--- src/rtl/sat_counter_pkg.sv ---
// Shared definitions for the saturating/wrapping threshold counter.
// Holds the per-channel mode encoding and the parameter legality check.
package sat_counter_pkg;

    typedef enum logic {
        MODE_SATURATE = 1'b0,
        MODE_WRAP     = 1'b1
    } count_mode_e;

    // LIMIT must be reachable in WIDTH bits and non-zero; CHANNELS must be at least one.
    function automatic bit params_legal(input int channels, input int width, input int limit);
        params_legal = (channels >= 1) && (width >= 2) && (limit >= 1) &&
                       (limit <= ((1 << width) - 1));
    endfunction

endpackage

--- src/rtl/sat_counter_channel.sv ---
// One counter channel: clear/advance/saturate-or-wrap, compare flags and a
// registered terminal-event pulse.
module sat_counter_channel
    import sat_counter_pkg::*;
#(
    parameter int WIDTH = 3,
    parameter int LIMIT = 7
) (
    input  logic             clock,
    input  logic             clear_n,
    input  logic             advance,
    input  logic             sync_clear,
    input  logic             mode,
    input  logic [WIDTH-1:0] threshold,
    output logic [WIDTH-1:0] count,
    output logic             above,
    output logic             at_limit,
    output logic             done_pulse
);

    localparam logic [WIDTH-1:0] LIMIT_V = LIMIT[WIDTH-1:0];
    localparam logic [WIDTH-1:0] ONE_V   = {{(WIDTH-1){1'b0}}, 1'b1};

    logic [WIDTH-1:0] count_r;
    logic [WIDTH-1:0] count_next_s;
    logic             done_r;
    logic             done_next_s;

    // Next count and terminal-event detection; clear wins over any advance.
    always_comb begin
        count_next_s = count_r;
        done_next_s  = 1'b0;
        if (sync_clear) begin
            count_next_s = {WIDTH{1'b0}};
        end else if (advance) begin
            if (count_r < LIMIT_V) begin
                count_next_s = count_r + ONE_V;
                done_next_s  = (count_r == (LIMIT_V - ONE_V));
            end else if (mode == MODE_WRAP) begin
                count_next_s = {WIDTH{1'b0}};
                done_next_s  = 1'b1;
            end else begin
                count_next_s = count_r;
            end
        end else begin
            count_next_s = count_r;
        end
    end

    // Count and pulse registers with asynchronous clear.
    always_ff @(posedge clock or negedge clear_n) begin
        if (!clear_n) begin
            count_r <= {WIDTH{1'b0}};
            done_r  <= 1'b0;
        end else begin
            count_r <= count_next_s;
            done_r  <= done_next_s;
        end
    end

    assign count      = count_r;
    assign done_pulse = done_r;
    assign above      = (count_r >= threshold);
    assign at_limit   = (count_r == LIMIT_V);

endmodule

--- src/rtl/sat_threshold_counter.sv ---
// Multi-channel saturating/wrapping counter with a shared advance strobe
// and a shared compare threshold.
module sat_threshold_counter
    import sat_counter_pkg::*;
#(
    parameter int CHANNELS = 2,
    parameter int WIDTH    = 3,
    parameter int LIMIT    = 7
) (
    input  logic                      clock,
    input  logic                      clear_n,
    input  logic                      tick,
    input  logic [CHANNELS-1:0]       enable,
    input  logic [CHANNELS-1:0]       sync_clear,
    input  logic [CHANNELS-1:0]       mode,
    input  logic [WIDTH-1:0]          threshold,
    output logic [CHANNELS*WIDTH-1:0] count,
    output logic [CHANNELS-1:0]       above,
    output logic [CHANNELS-1:0]       at_limit,
    output logic [CHANNELS-1:0]       done_pulse
);

    if (!params_legal(CHANNELS, WIDTH, LIMIT)) begin : g_bad_params
        $error("sat_threshold_counter: illegal CHANNELS/WIDTH/LIMIT combination");
    end

    logic [CHANNELS-1:0] advance_s;

    assign advance_s = {CHANNELS{tick}} & enable & ~sync_clear;

    for (genvar i = 0; i < CHANNELS; i++) begin : g_channel
        sat_counter_channel #(
            .WIDTH (WIDTH),
            .LIMIT (LIMIT)
        ) u_channel (
            .clock      (clock),
            .clear_n    (clear_n),
            .advance    (advance_s[i]),
            .sync_clear (sync_clear[i]),
            .mode       (mode[i]),
            .threshold  (threshold),
            .count      (count[i*WIDTH +: WIDTH]),
            .above      (above[i]),
            .at_limit   (at_limit[i]),
            .done_pulse (done_pulse[i])
        );
    end

endmodule

--- config.mk ---
export PLATFORM = asap7
export DESIGN_NAME = sat_threshold_counter
export DESIGN_NICKNAME = d
export VERILOG_FILES = /design/src/rtl/sat_counter_pkg.sv /design/src/rtl/sat_counter_channel.sv /design/src/rtl/sat_threshold_counter.sv
export SDC_FILE = /design/constraint.sdc
export NUM_CORES = 1
export LEC_CHECK = 0
export ABC_AREA = 1
export BUFFER_PORTS_ARGS = -buffer_cell BUFx4_ASAP7_75t_R
export CORE_MARGIN = 1.5
export CORE_UTILIZATION = 51
export CORNER = BC
export CTS_CLUSTER_SIZE = 20
export DETAILED_ROUTE_END_ITERATION = 8
export HOLD_SLACK_MARGIN = 2.0
export PLACE_DENSITY = 0.8
export SLEW_MARGIN = 10
export SYNTH_ARGS = -nofsm -noshare
export SYNTH_HDL_FRONTEND = slang
export SYNTH_SLANG_ARGS = --single-unit
export TNS_END_PERCENT = 50
--- constraint.sdc ---
# times in ps, capacitances in fF
create_clock -name clock -period 189 [get_ports clock]
set_input_delay 18.9 -clock clock [delete_from_list [all_inputs] [get_ports clock]]
set_output_delay 18.9 -clock clock [all_outputs]
set_load 10 [all_outputs]
==> results of run 1 <==
==> placed cells by master (no fill, tap or decap), types with 3 or more instances in the layout <==
cell / Yosys / routed
AND3x1: 3 / 3
AO21x1: 3 / 3
AOI21x1: 3 / 3
AOI22x1: 4 / 4
BUFx2: 6 / 5
BUFx4: 0 / 23
DFFASRHQNx1: 8 / 8
INVx1: 13 / 13
NAND2x1: 12 / 12
OAI21x1: 9 / 9
TIEHIx1: 1 / 8
==> power by group through the flow <==
| stage | sequential [W] | clock, W | combinational, W |
|---|---|---|---|
| CTS | 0.0000645 | 0.0000416 | 0.000109 |
| detailed placement | 0.0000654 | 0 | 0.000108 |
| global placement | 0.0000651 | 0 | 0.000107 |
| floorplan | 0.0000618 | 0 | 0.0000848 |
| global route | 0.0000635 | 0.0000437 | 0.000117 |
| finish | 0.0000630 | 0.0000412 | 0.000113 |
==> state kept, by name, indices dropped and copies added (netlist names) <==
signal / flops
g_channel.u_channel.count: 6
g_channel.u_channel.done_pulse: 2
==> how the worst max path moves through the flow <==
stage,from,to,cells after the start
final,g_channel[0].u_channel.count[2],above[0],4
after global routing,g_channel[0].u_channel.count[2],above[0],4
after CTS,g_channel[0].u_channel.count[1],above[0],4
after detailed placement,g_channel[0].u_channel.count[2],g_channel[0].u_channel.count[1],5
after global placement,g_channel[0].u_channel.count[1],above[0],4
after floorplan,g_channel[1].u_channel.count[1],above[1],4
==> critical path, stage by stage (launching register included) <==
cell	delay (ps)
DFFASRHQNx1	71
CKINVDCx12	11
AOI22x1	14
AOI22x1	9
BUFx4	29
==> final cells by class <==
type | count | area, sq um | share of cell area [%]
tap | 30 | 0.875 | 6.56
inverter | 17 | 1.17 | 8.75
sequential | 8 | 3.03 | 22.8
tie | 8 | 0.350 | 2.63
clock buffer | 3 | 0.219 | 1.64
multi-input combinational | 46 | 5.02 | 37.6
timing repair buffer | 27 | 2.67 | 20.0
==> per-stage QoR <==
stage / util (%) / hold slack (ps)
global route: 75.2 / 15.6
floorplan: - / 2.00
finish: 75.2 / 15.6
global placement: 72.2 / 23.1
detailed placement: 72.2 / 23.1
CTS: 74.2 / 15.0
==> cell families after synthesis <==
kind of cell	count (synthesis)	share of synthesized area, %
AO/OA/AOI/OAI	21	25.5
flip-flops	8	30.8
buffers and inverters	24	17.8
AND/OR/NAND/NOR	25	25.5
other	1	0.444
==> layer usage <==
layer | wire length (microns) | vias to the layer above | part of all wire, %
M1 | - | 299 | -
M2 | 69 | 376 | 38
M3 | 78 | 49 | 43
M4 | 21 | 12 | 12
M7 | 0 | - | 0
M5 | 11 | 0 | 6.1
M6 | 0 | 0 | 0
==> what timing repair did <==
action | in CTS | in global routing
hold buffers | 2 | 0
hold endpoints to repair | 8 | 0
setup endpoints to repair | 0 | 1
setup buffers | 0 | 2
==> results.py, run 1 <==
metrics = {
    "logic_synthesis": {
        "async_reset_ff_share_pct": 100,
        "synth.ff_latch_count": 8,
        "synth_area_sq_um": 9.84,
        "syn_inst": 79,
        "synth_common_cells": "13 x INVx1, 12 x NAND2x1, 9 x OAI21x1",
        "yosys.area.top_type": "DFFASRHQNx1",
        "syn_avg_cell_area_sq_um": 0.125,
        "synth_ff_type": "DFFASRHQNx1",
        "yosys-top-cells-area": "DFFASRHQNx1 31%, NAND2x1 11%, OAI21x1 11%, AOI22x1 5.9%, INVx1 5.8%",
        "synth_top_area_share_pct": 30.8,
        "synth.most_common_cell": "INVx1",
        "ys_seq_area_share_pct": 30.8,
        "yosysUniqueCellTypes": 23,
        "synth_warnings": 1,
    },
    "clocking": {
        "cts_tree": "built",
        "cts_resized": 0,
        "cts_buffers": 3,
        "cts_buffer_depth": 2,
        "cts_htree_levels": 1,
        "cts.sinks": 8,
        "root_buffer": "BUFx2",
        "clkLatencyLatePin_ps": 27,
        "clk_pin_slew_ps": 11,
    },
    "power_and_ir_drop": {
        "totalPowerFinal_w": 0.000217,
        "switching_power_w": 0.000102,
        "p_clk_share_pct": 18.9,
        "comb_power_share_pct": 52.1,
        "power_density_mw_per_mm2": 16300,
        "internal-power_w": 0.000115,
        "p_seq_share_pct": 29.0,
        "power_leakage_nw": 6.87,
        "switching_share_pct": 47.1,
        "vdd_drop_max_mv": 4.49,
    },
    "global_routing": {
        "grtUsageTotal_pct": 4.43,
        "gr-total-overflow": 0,
        "grt_pass1_vias": 731,
        "grt-busiest-layer": "M2",
        "m3_usage_pct": 8.11,
        "grt_pass1_wl_microns": 294,
        "grt_max_degree": 9,
        "grt.m4_usage_pct": 1.67,
        "m2_usage_pct": 9.07,
    },
    "outcome": {
        "outcome": "complete, no violations",
    },
    "final_layout": {
        "num_antenna_cells": 0,
        "syn2layout_area_growth_pct": 35.4,
        "stdcell_area_sq_um": 13.3,
        "fin_cells": 139,
        "final.fill_count": 99,
        "fin_nets": 123,
        "drive_gt1_share_pct": 35.8,
    },
    "detailed_routing": {
        "first_pass_iters": 1,
        "wl_per_cell_microns": 1.30,
        "route.detailed.drc": 0,
        "via_per_inst": 5.29,
        "drtIter0Drc": 0,
        "vias": 736,
        "ant_nets": 0,
        "finalWirelength_microns": 181,
    },
    "floorplanning": {
        "chipHeight_microns": 7.39,
        "die_area_sq_um": 54.6,
        "row_count": 15,
        "core-area_sq_um": 17.7,
        "initial_core_util_pct": 55.6,
        "die_w_microns": 7.39,
        "pin_count": 24,
    },
    "placed_design": {
        "dp_slack_ps": 34.1,
        "dp_cells": 132,
        "place_congestion": 0.501,
        "postPlaceCellArea_sq_um": 12.8,
        "place_hpwl_microns": 155,
        "portBuffers": 23,
    },
    "critical_path": {
        "criticalPathCategory": "reg2out",
        "ff2ff_path_depth": 5,
        "worstPathRequired_ps": 170,
        "path_max_fanout": 6,
        "critical_path_arrival_ps": 165,
        "cp-start-kind": "flop",
        "reg2reg_slack_ps": 33,
        "reg2reg_to": "g_channel[0].u_channel.count[1]",
        "end_kind": "output port",
        "reg2reg_from": "g_channel[0].u_channel.count[2]",
    },
    "timing": {
        "fin_crit_ps": 184,
        "slew_violations": 0,
        "slew_headroom_pct": 76.5,
        "rsz0062_at_grt": "false",
        "setup_viol": 0,
        "tightest_slew_ps": 75.4,
        "finalClockSkew_ps": 0.154,
        "fin_tns_setup_ps": 0,
        "fmax_mhz": 5440,
        "hold_viol": 0,
        "fin_crit_sh_pct": 97.3,
        "fin_ws_ps": 5.11,
    },
    "worst_hold_path": {
        "hp-class": "in2async",
    },
    "run": {
        "maxCapViolations": 0,
    },
}
Note: power is estimated with default switching activity, not from simulation.
==> inputs of run 2 (changes only) <==
==> constraint.sdc (replaced) <==
# times in ps, capacitances in fF
create_clock -name clock -period 210 [get_ports clock]
set_input_delay 21 -clock clock [delete_from_list [all_inputs] [get_ports clock]]
set_output_delay 21 -clock clock [all_outputs]
set_load 10 [all_outputs]
==> run 2 against run 1 <==
  * First-iteration DRC count up 6
  * Die area is the same
  * Clock skew decreased by 0.060 ps
  * Global-route usage fell by 0.13 points
  * Sequential share of layout area increased by 0.43 points
  * Final area shrank 1.9%
  * Critical path type unchanged
  * Largest power group unchanged
  * Highest routed layer unchanged
==> results.py, run 2 (synthesis results as in run 1) <==
metrics = {
    "power_and_ir_drop": {
        "totalPowerFinal_w": 0.000192,
        "vdd_drop_max_mv": 4.06,
        "power_density_mw_per_mm2": 14600,
        "power_leakage_nw": 6.61,
    },
    "placed_design": {
        "portBuffers": 23,
        "place_congestion": 0.498,
        "postPlaceCellArea_sq_um": 12.8,
        "dp_slack_ps": 54.4,
        "place_hpwl_microns": 153,
        "dp_cells": 132,
    },
    "critical_path": {
        "critPathMaxStageDelay_ps": 60,
        "slowest_stage": "DFFASRHQNx1",
        "path_max_fanout": 5,
        "ff2ff_path_depth": 5,
        "reg2reg_to": "g_channel[0].u_channel.count[0]",
        "end_kind": "output port",
        "critical_path_arrival_ps": 164,
        "reg2reg_slack_ps": 54,
        "worstPathRequired_ps": 189,
        "cpMostUsedCell": "AOI22x1",
        "reg2reg_from": "g_channel[0].u_channel.count[2]",
        "cp-start-kind": "flop",
        "criticalPathCategory": "reg2out",
        "worstPathCellList": "INVx2, AOI22x1, AOI22x1, BUFx4",
    },
    "timing": {
        "rsz0062_at_grt": "false",
        "hold_viol": 0,
        "fin_crit_sh_pct": 88.1,
        "tightest_slew_ps": 74.3,
        "finalClockSkew_ps": 0.0937,
        "slew_headroom_pct": 76.8,
        "fin_ws_ps": 25.0,
        "fin_tns_setup_ps": 0,
        "setup_viol": 0,
        "fmax_mhz": 5410,
        "slew_violations": 0,
        "fin_crit_ps": 185,
    },
    "global_routing": {
        "grtUsageTotal_pct": 4.31,
        "grt_max_degree": 9,
        "gr-total-overflow": 0,
        "grt_pass1_wl_microns": 286,
        "grt_pass1_vias": 684,
    },
    "detailed_routing": {
        "vias": 694,
        "wl_per_cell_microns": 1.23,
        "dr_wl_m3_microns": 72,
        "ant_nets": 0,
        "via_per_inst": 5.10,
        "drt-m2-wl_microns": 64,
        "finalWirelength_microns": 167,
        "drtIter0Drc": 6,
        "m4_length_microns": 17,
        "route.detailed.drc": 0,
        "first_pass_iters": 2,
    },
    "clocking": {
        "cts.sinks": 8,
        "cts_tree": "built",
        "cts_buffer_depth": 2,
        "root_buffer": "BUFx2",
        "cts_resized": 0,
        "cts_buffers": 3,
        "clkLatencyLatePin_ps": 27,
        "clk_pin_slew_ps": 10,
        "cts_htree_levels": 1,
    },
    "final_layout": {
        "fin_cells": 136,
        "drive_gt1_share_pct": 34.0,
        "fin_nets": 120,
        "largest_reg_flops": 6,
        "num_antenna_cells": 0,
        "syn2layout_area_growth_pct": 32.9,
        "final_common_cell": "BUFx4",
        "stdcell_area_sq_um": 13.1,
        "layout_common_cells": "23 x BUFx4, 13 x INVx1, 12 x NAND2x1, 9 x OAI21x1",
    },
    "floorplanning": {
        "initial_core_util_pct": 55.6,
        "row_count": 15,
        "die_area_sq_um": 54.6,
        "die_w_microns": 7.39,
        "pin_count": 24,
        "chipHeight_microns": 7.39,
        "core-area_sq_um": 17.7,
    },
    "run": {
        "maxCapViolations": 0,
    },
    "worst_hold_path": {
        "hp-class": "in2async",
    },
    "outcome": {
        "outcome": "complete, no violations",
    },
}
## run 2: cell types whose count changed in the layout (fill, tap and decap cells not counted), sizes merged
cell	previous run	this run
BUF	30	27
## run 2: power breakdown
group,internal (W),switching (W)
Combinational,0.0000364,0.0000602
Clock,0.0000191,0.0000180
Sequential,0.0000451,0.0000127
## run 2: metal layers
metal  vias to the layer above  track usage (%)  part of all wire, %
M1                         293                -                    -
M2                         356             8.70                   38
M3                          35             7.81                   43
M4                          10             1.43                   10
M5                           0             3.40                  7.8
M6                           0                0                    0
M7                           -                0                    0
## run 2: timing repair
item / 4_1_cts / 5_1_grt
hold buffers: 1 / 0
hold endpoints to repair: 8 / 0
setup buffers: 0 / 0
## run 2: how the worst max path moves through the flow
stage                          end  cells past startpoint                            start  slack, ps
final                     above[0]                      4  g_channel[0].u_channel.count[1]         25
after global routing      above[0]                      4  g_channel[0].u_channel.count[1]         18
after CTS                 above[0]                      4  g_channel[0].u_channel.count[1]         24
after detailed placement  above[0]                      4  g_channel[0].u_channel.count[1]         54
after global placement    above[0]                      4  g_channel[0].u_channel.count[1]         57
after floorplan           above[1]                      4  g_channel[1].u_channel.count[1]         32
## run 2: worst max-delay path, delay by kind of cell, from the launching register on
kind                   cells  cell delay [ps]
buffers and inverters      2               49
AOI/OAI and AO/OA          2               26
DFF                        1               60
## run 2: layout make-up
| class | count | area, sq um |
|---|---|---|
| clock buffer | 3 | 0.219 |
| fill | 108 | 4.64 |
| inverter | 17 | 1.17 |
| multi-input combinational | 46 | 5.02 |
| sequential | 8 | 3.03 |
| tap | 30 | 0.875 |
| tie | 8 | 0.350 |
| timing repair buffer | 24 | 2.42 |
## run 2: stage by stage
stage / hold slack (ps) / util (%)
3_3_place_gp: 25.2 / 72.2
2_1_floorplan: 4.10 / -
3_5_place_dp: 25.2 / 72.2
5_1_grt: 2.78 / 73.8
4_1_cts: 2.67 / 73.8
6_report: 2.99 / 73.8
==> inputs of run 3 (changes only) <==
--- a/config.mk
+++ b/config.mk
@@ -13,7 +13,7 @@
 export CTS_CLUSTER_SIZE = 20
 export DETAILED_ROUTE_END_ITERATION = 8
 export HOLD_SLACK_MARGIN = 2.0
-export PLACE_DENSITY = 0.8
+export PLACE_DENSITY_LB_ADDON = 0.1
 export SLEW_MARGIN = 10
 export SYNTH_ARGS = -nofsm -noshare
 export SYNTH_HDL_FRONTEND = slang
==> run 3 against run 2 <==
  * First-iteration DRC count rose by 83%
  * Clock skew increased by 0.053 ps
  * Via count is 2.3% lower
  * Final cell count is the same
  * Critical endpoint unchanged
==> results.py, run 3 (synthesis results as in run 1) <==
metrics = {
    "floorplanning": {
        "pin_count": 24,
        "chipHeight_microns": 7.39,
        "initial_core_util_pct": 55.6,
        "die_area_sq_um": 54.6,
        "row_count": 15,
        "core-area_sq_um": 17.7,
        "die_w_microns": 7.39,
    },
    "critical_path": {
        "criticalPathCategory": "reg2out",
        "cp-start-kind": "flop",
        "worstPathRequired_ps": 189,
        "end_kind": "output port",
        "crit_buf_inv": 2,
        "path_max_fanout": 6,
        "ff2ff_path_depth": 5,
        "worstPathCellList": "CKINVDCx12, AOI22x1, AOI22x1, BUFx4",
        "reg2reg_to": "g_channel[0].u_channel.count[0]",
        "cpMostUsedCell": "AOI22x1",
        "reg2reg_from": "g_channel[0].u_channel.count[2]",
        "critPathMaxStageDelay_ps": 71,
        "slowest_stage": "DFFASRHQNx1",
        "critical_path_arrival_ps": 164,
        "reg2reg_slack_ps": 55,
        "path_delay_family": "flip-flops",
    },
    "worst_hold_path": {
        "hp-class": "in2async",
    },
    "clocking": {
        "clkLatencyLatePin_ps": 27,
        "clk_pin_slew_ps": 10,
        "cts_htree_levels": 1,
        "ctsHoldBuffers": 1,
        "cts_buffer_depth": 2,
        "root_buffer": "BUFx2",
        "cts.sinks": 8,
        "cts_resized": 0,
        "postCtsSetupBuffers": 0,
        "cts_buffers": 3,
        "cts_tree": "built",
    },
    "final_layout": {
        "num_antenna_cells": 0,
        "layout_common_cells": "23 x BUFx4, 13 x INVx1, 12 x NAND2x1, 9 x OAI21x1",
        "multiInputGateArea_sq_um": 5.02,
        "final-seq-area_sq_um": 3.03,
        "drive_gt1_share_pct": 34.0,
        "final_common_cell": "BUFx4",
        "final.fill_count": 119,
        "largest_reg_flops": 6,
        "stdcell_area_sq_um": 13.1,
        "syn2layout_area_growth_pct": 32.9,
        "fin_nets": 120,
    },
    "global_routing": {
        "grt_pass1_vias": 699,
        "grt_max_degree": 9,
        "gr-total-overflow": 0,
        "grt_pass1_wl_microns": 292,
        "grtUsageTotal_pct": 4.38,
    },
    "timing": {
        "fin_tns_setup_ps": 0,
        "setup_viol": 0,
        "fin_crit_sh_pct": 87.9,
        "rsz0062_at_grt": "false",
        "slew_headroom_pct": 76.8,
        "finalClockSkew_ps": 0.147,
        "slew_violations": 0,
        "fin_crit_ps": 184,
        "tightest_slew_ps": 74.3,
        "hold_viol": 0,
        "fmax_mhz": 5420,
    },
    "detailed_routing": {
        "via_per_inst": 4.99,
        "vias": 678,
        "finalWirelength_microns": 166,
        "drt-m2-wl_microns": 62,
        "drtIter0Drc": 11,
        "first_pass_iters": 2,
        "route.detailed.drc": 0,
        "ant_nets": 0,
        "wl_per_cell_microns": 1.22,
        "m4_length_microns": 21,
        "dr_wl_m3_microns": 74,
    },
    "run": {
        "maxCapViolations": 0,
    },
    "placed_design": {
        "place_congestion": 0.494,
        "postPlaceCellArea_sq_um": 12.8,
        "portBuffers": 23,
        "place_hpwl_microns": 152,
    },
    "outcome": {
        "outcome": "complete, no violations",
    },
    "power_and_ir_drop": {
        "power_density_mw_per_mm2": 14600,
        "power_leakage_nw": 6.61,
        "vdd_drop_max_mv": 4.27,
    },
}
[run 3: how the worst max path moves through the flow]
stage                     slack, ps        to                             from  depth (start not counted)
after floorplan                  32  above[1]  g_channel[1].u_channel.count[1]                          4
after global placement           57  above[0]  g_channel[0].u_channel.count[1]                          4
after detailed placement         55  above[0]  g_channel[0].u_channel.count[2]                          4
after CTS                        25  above[0]  g_channel[0].u_channel.count[2]                          4
after global routing             19  above[0]  g_channel[0].u_channel.count[1]                          4
final                            26  above[0]  g_channel[0].u_channel.count[2]                          4
[run 3: stage by stage]
| step | setup slack (ps) | hold slack (ps) | std cells | total power, W | util (%) |
|---|---|---|---|---|---|
| 5_1_grt | 19.3 | 2.16 | 136 | 0.000198 | 73.8 |
| 2_1_floorplan | 32.1 | 4.10 | 86 | 0.000132 | - |
| 4_1_cts | 25.1 | 2.96 | 136 | 0.000192 | 73.8 |
| 3_5_place_dp | 55.3 | 25.2 | 132 | 0.000155 | 72.2 |
| 6_report | 25.5 | 3.11 | 136 | 0.000191 | 73.8 |
| 3_3_place_gp | 56.8 | 25.2 | 132 | 0.000155 | 72.2 |
[run 3: area by class of cell]
type / instances / area share, %
flip-flops and latches: 8 / 23.2
clock buffers: 3 / 1.67
tie cells: 8 / 2.68
inverters: 17 / 8.92
repair buffers: 24 / 18.5
multi-input cells: 46 / 38.3
well taps: 30 / 6.69
[run 3: metal layers]
| metal | up-vias | part of all wire (%) | GRT usage, % |
|---|---|---|---|
| M4 | 7 | 13 | 2.23 |
| M7 | - | 0 | 0 |
| M1 | 293 | - | - |
| M6 | 0 | 0 | 0 |
| M2 | 348 | 37 | 8.71 |
| M5 | 0 | 4.8 | 2.51 |
| M3 | 30 | 45 | 8.17 |
[run 3: power breakdown]
group          internal, W  switching [W]
clock            0.0000191      0.0000176
combinational    0.0000364      0.0000603
sequential       0.0000451      0.0000128
total             0.000101      0.0000907
